File: src/rtl/cacheline_adaptor.sv
// Cacheline adaptor: splits one 256-bit fill/writeback into four 64-bit memory beats.
// Optional per-direction transaction counters are compiled in with CACHELINE_ADAPTOR_PERF_EN.
module cacheline_adaptor #(
    parameter int LINE_W   = 256,
    parameter int BURST_W  = 64,
    parameter int ADDR_W   = 32,
    parameter int OFFSET_W = 5
) (
    input  logic               clk,
    input  logic               rst,
    input  logic [ADDR_W-1:0]  address_i,
    input  logic               read_i,
    input  logic               write_i,
    input  logic [LINE_W-1:0]  line_i,
    output logic [LINE_W-1:0]  line_o,
    output logic               resp_o,
    output logic [ADDR_W-1:0]  address_o,
    output logic               read_o,
    output logic               write_o,
    output logic [BURST_W-1:0] burst_o,
    input  logic [BURST_W-1:0] burst_i,
    input  logic               resp_i
`ifdef CACHELINE_ADAPTOR_PERF_EN
    ,
    output logic [31:0]        rd_count_o,
    output logic [31:0]        wr_count_o
`endif
);

    localparam int BEATS = LINE_W / BURST_W;
    localparam int CNT_W = $clog2(BEATS);
    localparam logic [CNT_W-1:0]  LAST_BEAT = CNT_W'(BEATS - 1);
    localparam logic [ADDR_W-1:0] ADDR_MASK = {{(ADDR_W-OFFSET_W){1'b1}}, {OFFSET_W{1'b0}}};

    typedef enum logic [2:0] {
        IDLE,
        RD_BURST,
        RD_DONE,
        WR_BURST,
        WR_DONE
    } state_t;

    state_t              state_q, state_d;
    logic [CNT_W-1:0]    cnt_q, cnt_d;
    logic [ADDR_W-1:0]   addr_q, addr_d;
    logic [LINE_W-1:0]   wline_q, wline_d;
    logic [LINE_W-1:0]   line_q, line_d;

    always_ff @(posedge clk or negedge rst) begin
        if (!rst) begin
            state_q <= IDLE;
            cnt_q   <= '0;
            addr_q  <= '0;
            wline_q <= '0;
            line_q  <= '0;
        end else begin
            state_q <= state_d;
            cnt_q   <= cnt_d;
            addr_q  <= addr_d;
            wline_q <= wline_d;
            line_q  <= line_d;
        end
    end

    always_comb begin
        state_d   = state_q;
        cnt_d     = cnt_q;
        addr_d    = addr_q;
        wline_d   = wline_q;
        line_d    = line_q;
        read_o    = 1'b0;
        write_o   = 1'b0;
        resp_o    = 1'b0;
        address_o = '0;
        burst_o   = '0;

        case (state_q)
            IDLE: begin
                // Writeback goes first so a dirty victim leaves before its set is refilled.
                if (write_i) begin
                    addr_d  = address_i & ADDR_MASK;
                    wline_d = line_i;
                    cnt_d   = '0;
                    state_d = WR_BURST;
                end else if (read_i) begin
                    addr_d  = address_i & ADDR_MASK;
                    cnt_d   = '0;
                    state_d = RD_BURST;
                end
            end
            RD_BURST: begin
                read_o    = 1'b1;
                address_o = addr_q;
                if (resp_i) begin
                    line_d[BURST_W*cnt_q +: BURST_W] = burst_i;
                    cnt_d = cnt_q + 1'b1;
                    if (cnt_q == LAST_BEAT) state_d = RD_DONE;
                end
            end
            RD_DONE: begin
                resp_o  = 1'b1;
                state_d = IDLE;
            end
            WR_BURST: begin
                write_o   = 1'b1;
                address_o = addr_q;
                burst_o   = wline_q[BURST_W*cnt_q +: BURST_W];
                if (resp_i) begin
                    cnt_d = cnt_q + 1'b1;
                    if (cnt_q == LAST_BEAT) state_d = WR_DONE;
                end
            end
            WR_DONE: begin
                resp_o  = 1'b1;
                state_d = IDLE;
            end
            default: state_d = IDLE;
        endcase
    end

    assign line_o = line_q;

`ifdef CACHELINE_ADAPTOR_PERF_EN
    logic [31:0] rd_cnt_q, wr_cnt_q;

    always_ff @(posedge clk or negedge rst) begin
        if (!rst) begin
            rd_cnt_q <= '0;
            wr_cnt_q <= '0;
        end else begin
            if (state_q == RD_DONE && rd_cnt_q != 32'hFFFF_FFFF) rd_cnt_q <= rd_cnt_q + 32'd1;
            if (state_q == WR_DONE && wr_cnt_q != 32'hFFFF_FFFF) wr_cnt_q <= wr_cnt_q + 32'd1;
        end
    end

    assign rd_count_o = rd_cnt_q;
    assign wr_count_o = wr_cnt_q;
`endif

endmodule

File: config.mk
export PLATFORM = ihp-sg13g2
export DESIGN_NAME = cacheline_adaptor
export DESIGN_NICKNAME = d
export VERILOG_FILES = /design/src/rtl/cacheline_adaptor.sv
export SDC_FILE = /design/constraint.sdc
export NUM_CORES = 1
export LEC_CHECK = 0
export BUFFER_PORTS_ARGS = -buffer_cell sg13g2_buf_2
export CORE_MARGIN = 25
export CORE_UTILIZATION = 29
export CTS_CLUSTER_DIAMETER = 60
export CTS_CLUSTER_SIZE = 6
export DETAILED_ROUTE_END_ITERATION = 12
export PLACE_DENSITY_LB_ADDON = 0.08
export REMOVE_ABC_BUFFERS = 1
export SLEW_MARGIN = 20
export SYNTH_ARGS = -nofsm -noshare
export SYNTH_HDL_FRONTEND = slang
export SYNTH_SLANG_ARGS = --single-unit
File: constraint.sdc
create_clock -name clk -period 1.8 [get_ports clk]
set_input_delay 0.54 -clock clk [delete_from_list [all_inputs] [get_ports clk]]
set_output_delay 0.54 -clock clk [all_outputs]
set_load 0.02 [all_outputs]
==> results of run 1 <==
power by group:
group / internal [W] / switching, W
Combinational: 0.0101 / 0.00729
Sequential: 0.0247 / 0.00218
Clock: 0.0106 / 0.00446
Total: 0.0453 / 0.0139
per-stage QoR:
stage / TNS, ps / hold slack (ps) / total power, W
after floorplan: -2121950 / 298 / 0.0381
after global placement: 0 / 308 / 0.0427
after detailed placement: 0 / 309 / 0.0427
after CTS: -4280 / 289 / 0.0592
after global routing: -8920 / 288 / 0.0615
final: -13.7 / 313 / 0.0592
timing repair:
action / CTS / global route
hold buffers: 0 / 0
setup buffers: 10 / 12
hold endpoints to repair: 0 / 0
resized for setup: 135 / 42
pin swaps: 3 / 1
endpoints found under the setup margin: 93 / 89
registers in the layout (all words and copies together), names as in the netlist:
register and cells:
line_o 256, wline_q 256, addr_q 27, state_q 3, cnt_q 2
layer usage:
metal	up-vias	track usage	share of wire
Metal3	52	0.147	0.51
Metal2	6819	0.170	0.49
Metal4	4	0	0.0024
Metal1	7525	-	-
Metal5	-	0	0.0022
cell families (layout without fill, tap and decap cells):
family	Yosys count	in the layout	share of synthesized area
and+or+nand+nor	116	116	0.0251
buffers and inverters	102	1137	0.0522
muxes	604	604	0.290
DFF	544	544	0.631
other	1	5	0.000172
AOI/OAI and AO/OA	7	7	0.00193
xor gates and xnor gates	1	1	0.000343
cells in the final DEF (no fill, tap or decap), types with 2 or more instances in the layout:
master,synthesis,routed
and2_2,0,4
tielo,1,5
buf_16,21,151
a21o_1,3,3
buf_4,9,33
mux2_2,3,3
dfrbpq_1,544,542
mux4_1,64,64
nand4_1,4,4
buf_8,35,77
nand2_1,5,5
dfrbpq_2,0,2
buf_1,12,130
nor2b_2,0,32
nor2_1,4,4
and2_1,28,24
nand3_1,2,2
nor2b_1,67,35
inv_1,4,14
inv_2,0,5
mux2_1,537,537
buf_2,21,724
inv_4,0,3
worst max-delay path: cells and delay by family (launching register included):
family	cells	cell delay (ps)
multiplexers	1	230
flip-flops	1	210
buffers and inverters	4	410
AND/OR/NAND/NOR	1	80
final cells by class:
class                      count  area, um2
fill                        8457      87100
tie                            5       36.3
inverter                       4       21.8
sequential                   544      26700
clock buffer                 133       5950
clock inverter                18        123
multi-input combinational    728      13500
timing repair buffer         982      10700
worst min path at each step:
stage	startpoint	endpoint	slack, ps	depth (start not counted)
floorplan	addr_q[10]$_DFFE_PN0P_	addr_q[10]$_DFFE_PN0P_	300	1
global placement	line_o[245]$_DFFE_PN0P_	line_o[245]$_DFFE_PN0P_	310	1
detailed placement	line_o[43]$_DFFE_PN0P_	line_o[43]$_DFFE_PN0P_	310	1
CTS	address_i[8]	addr_q[8]$_DFFE_PN0P_	290	2
global route	address_i[8]	addr_q[8]$_DFFE_PN0P_	290	2
finish	line_o[63]$_DFFE_PN0P_	line_o[63]$_DFFE_PN0P_	310	1
==> results.ini, run 1 <==
[cells_and_area]
syn2layout_area_growth_pct = 34.9
finalNonFillerCells = 2414
stdcell_area_um2 = 57000
drive_above_1_share = 0.430
n_antenna_cell = 0
final_nets = 2737
fin_util = 0.396

[floorplan]
core_area_um2 = 144000
die_h_um = 432
num_rows = 100
die_x_um = 432
die_area_um2 = 186000
start_util = 0.293
nWellTaps = 0
io_pins = 712

[global_routing]
grt_antenna_before_repair = 2
grt_pass1_wl_mm = 158
grt_max_degree = 17
grt.total_usage = 0.0788
grt_pass1_vias = 16781
gr-total-overflow = 0

[timing]
setup_viol = 1
slew_violations = 0
slew-limit-headroom = 0.887
drv_fanout = 1
worst_slack_ps = -13.7
skew_ps = 9.68
period_share = 1.01
fmax_mhz = 551
finalCriticalPeriod_ps = 1810
rsz0062_at_grt = true
hold_viol = 0
worst_pin_slew_ps = 285

[setup_path]
path_class = reg -> out
critPathLaunchType = flop
r2r-start = state_q[0]$_DFFE_PN0P_
rr_endpoint = line_o[156]$_DFFE_PN0P_
rr_worst_depth = 7
max_stage_delay_ps = 230
path_cells = buf_16 -> buf_4 -> buf_16 -> mux4_1 -> nor2b_1 -> buf_2
end_kind = output port
ff2ff_setup_slack_ps = 270
path_max_fanout = 7
crit_slowest_cell = mux4_1
crit_path_frequent_cell = buf_16
crit_path_end = burst_o[54]
cp.arrival_ps = 1270
cp.required_ps = 1260
cp-startpoint = cnt_q[1]$_DFFE_PN0P_

[yosys]
yosys-top-cells-area = dfrbpq_1 (63%), mux2_1 (23%), mux4_1 (5.8%)
synth_top_flop_cell = dfrbpq_1
yosys.area.top_type = dfrbpq_1
ys_types = 29
synth_common_cells = dfrbpq_1 (544), mux2_1 (537), nor2b_1 (67)
syn_area_per_cell_um2 = 30.7
synth_top_area_share = 0.631
synth_seq_cells = 544
ys_seq_area_frac = 0.631
synth.cell_area_um2 = 42300
yosysMostFrequentCell = dfrbpq_1
ys_warn_count = 1
synth_cells = 1375

[routing]
vias = 14400
first_pass_iters = 4
dr_wl_metal4_um = 281
metal3_length_mm = 59.7
drt_iter0_markers = 492
wl_per_cell_um = 48.5
avgViaCountPerCell = 5.97
drcViolationCount = 0
wl_mm = 117
ant_nets = 0
wl_metal2_mm = 56.8

[clocking]
clock_latency_ps = 350
clock_sinks = 544
cts_buffer_depth = 3
clockRootBuffer = buf_16
cts_tree = built
clk_pin_slew_ps = 20
numCtsBuffers = 115
ctsHtreeMaxLevel = 4

[power_and_ir_drop]
ir_drop_mv = 9.75
power_density_nw_per_um2 = 1040
p_leak_nw = 6000

[place]
dpl.hpwl_mm = 95.6
placed_cells = 2243
placed_area_um2 = 49200
io_buffers = 701
gp_congestion = 0.611
place_worst_setup_slack_ps = 20.6

[run_status]
outcome = complete, but fails checks
violations = fanout limit, setup timing

[min_path]
holdCritPathClass = reg -> reg

[job]
drv_cap = 0

(Power assumes the default switching activity.)
==> run 2, diff against run 1 <==
--- a/config.mk
+++ b/config.mk
@@ -7,7 +7,7 @@
 export LEC_CHECK = 0
 export BUFFER_PORTS_ARGS = -buffer_cell sg13g2_buf_2
 export CORE_MARGIN = 25
-export CORE_UTILIZATION = 29
+export CORE_UTILIZATION = 45
 export CTS_CLUSTER_DIAMETER = 60
 export CTS_CLUSTER_SIZE = 6
 export DETAILED_ROUTE_END_ITERATION = 12
==> results.ini, run 2 (synthesis results as in run 1) <==
[run_status]
outcome = complete, but fails checks
violations = fanout limit, setup timing

[floorplan]
core_area_um2 = 92500
start_util = 0.457
die_h_um = 356
num_rows = 80
die_area_um2 = 127000
nWellTaps = 0
die_x_um = 356
io_pins = 712

[power_and_ir_drop]
power_density_nw_per_um2 = 1020
finalPower_w = 0.0569
combPwrFrac = 0.296
p_int_w = 0.0435
ir_drop_mv = 12.3
p_leak_nw = 2850
clockPowerShare = 0.231
p_sw_frac = 0.236
p_sw_w = 0.0135
power_frac_seq = 0.472

[timing]
hold_viol = 0
slew_violations = 0
rsz0062_at_grt = true
worst_slack_ps = -40.4
worst_pin_slew_ps = 250
slew-limit-headroom = 0.900
finalCriticalPeriod_ps = 1840
drv_fanout = 1
setup_viol = 6
period_share = 1.02
skew_ps = 9.18
fmax_mhz = 543

[clocking]
cts_buffer_depth = 3
numCtsBuffers = 110
clock_sinks = 544
ctsHtreeMaxLevel = 4
cts_tree = built
postCtsHoldBufs = 0
clock_latency_ps = 340
clockRootBuffer = buf_16
clk_pin_slew_ps = 20

[job]
drv_cap = 0

[setup_path]
end_kind = output port
max_stage_delay_ps = 210
ff2ff_setup_slack_ps = 270
path_class = reg -> out
crit_family = buffers and inverters
cp.depth = 6
rr_worst_depth = 9
cp.arrival_ps = 1300
crit_slowest_cell = dfrbpq_2
path_cells = buf_16 -> buf_1 -> buf_8 -> mux4_1 -> nor2b_2 -> buf_8
cp.required_ps = 1260
path_buf_inv = 4
crit_path_frequent_cell = buf_8
path_max_fanout = 8
critPathLaunchType = flop

[routing]
metal3_length_mm = 64.2
wl_mm = 107
drcViolationCount = 0
drt_iter0_markers = 508
first_pass_iters = 4
dr_wl_metal4_um = 246
vias = 14216
wl_per_cell_um = 45.2
wl_metal2_mm = 42.9
ant_nets = 0
avgViaCountPerCell = 5.99

[place]
gp_congestion = 0.653
io_buffers = 701
dpl.hpwl_mm = 88.1

[min_path]
holdCritPathClass = reg -> reg
min_path_cells = 1

[cells_and_area]
syn2layout_area_growth_pct = 31.9
nFillCells = 4352
fin_util = 0.603
multi_input_area_um2 = 13500
mostFrequentLayoutCells = buf_2 (729), dfrbpq_1 (541), mux2_1 (537)
final_nets = 2723
n_antenna_cell = 0
seqCellArea_um2 = 26700
mostFrequentLayoutCell = buf_2
drive_above_1_share = 0.424

[global_routing]
grt_max_degree = 17
grt_pass1_wl_mm = 147
grt_antenna_before_repair = 0
grt_pass1_vias = 16597
gr-total-overflow = 0
grt.total_usage = 0.107

run 2: changes by cell type in the layout (fill, tap and decap cells not counted), moves of 5 or more:
cell | previous run | this run
buf_4 | 33 | 24
buf_2 | 724 | 729
buf_16 | 151 | 123
buf_1 | 130 | 125
buf_8 | 77 | 86
inv_1 | 14 | 9
run 2: routing by layer:
metal	track usage	vias up	part of all wire
Metal3	0.230	76	0.60
Metal4	0	0	0.0023
Metal2	0.191	6650	0.40
Metal5	0	-	0
Metal1	-	7490	-
run 2: power groups by stage:
stage	Combinational, W	Sequential (W)	Clock, W
after floorplan	0.0101	0.0280	0
after global placement	0.0155	0.0269	0
after detailed placement	0.0155	0.0270	0
after CTS	0.0164	0.0269	0.0132
after global routing	0.0178	0.0273	0.0137
final	0.0169	0.0269	0.0132
run 2: worst register-to-register path: stages, from the launching register on:
cell and delay [ps]:
dfrbpq_2 180, buf_1 80, buf_1 160, nor3_2 70, nand2_1 100, buf_8 120
buf_1 150, buf_2 120, buf_1 210, mux2_1 210
run 2: layout make-up:
type	count	share of cell area
sequential	544	0.478
tie	5	0.000651
multi-input combinational	728	0.242
clock inverter	7	0.000814
clock buffer	114	0.0924
inverter	4	0.000390
timing repair buffer	973	0.185
run 2: stage by stage:
step                setup slack, ps  area (um2)  instances  hold WS (ps)  setup TNS [ps]
floorplan                     -4840       40100       1281           298        -2121950
global placement                124       49200       2238           308               0
finish                        -40.4       55800       2375           311            -110
detailed placement              101       49200       2241           308               0
CTS                           -75.2       55200       2366           316           -2120
global route                   -133       55800       2375           319           -5350
run 2: path summary, 6_finish.rpt:
check	from	to
worst min register to register	line_o[165]$_DFFE_PN0P_	line_o[165]$_DFFE_PN0P_
worst max register to register	state_q[0]$_DFFE_PN0P_	wline_q[82]$_DFFE_PN0P_
max in group asynchronous	rst	wline_q[11]$_DFFE_PN0P_
worst min-delay path	line_o[165]$_DFFE_PN0P_	line_o[165]$_DFFE_PN0P_
min in group asynchronous	rst	wline_q[240]$_DFFE_PN0P_
worst max-delay path	cnt_q[1]$_DFFE_PN0P_	burst_o[47]
run 2: timing repair:
item,in CTS,in global routing
gates resized for setup,100,49
gates cloned,0,0
pin swaps,1,1
setup buffers,4,9
endpoints found under the setup margin,88,81
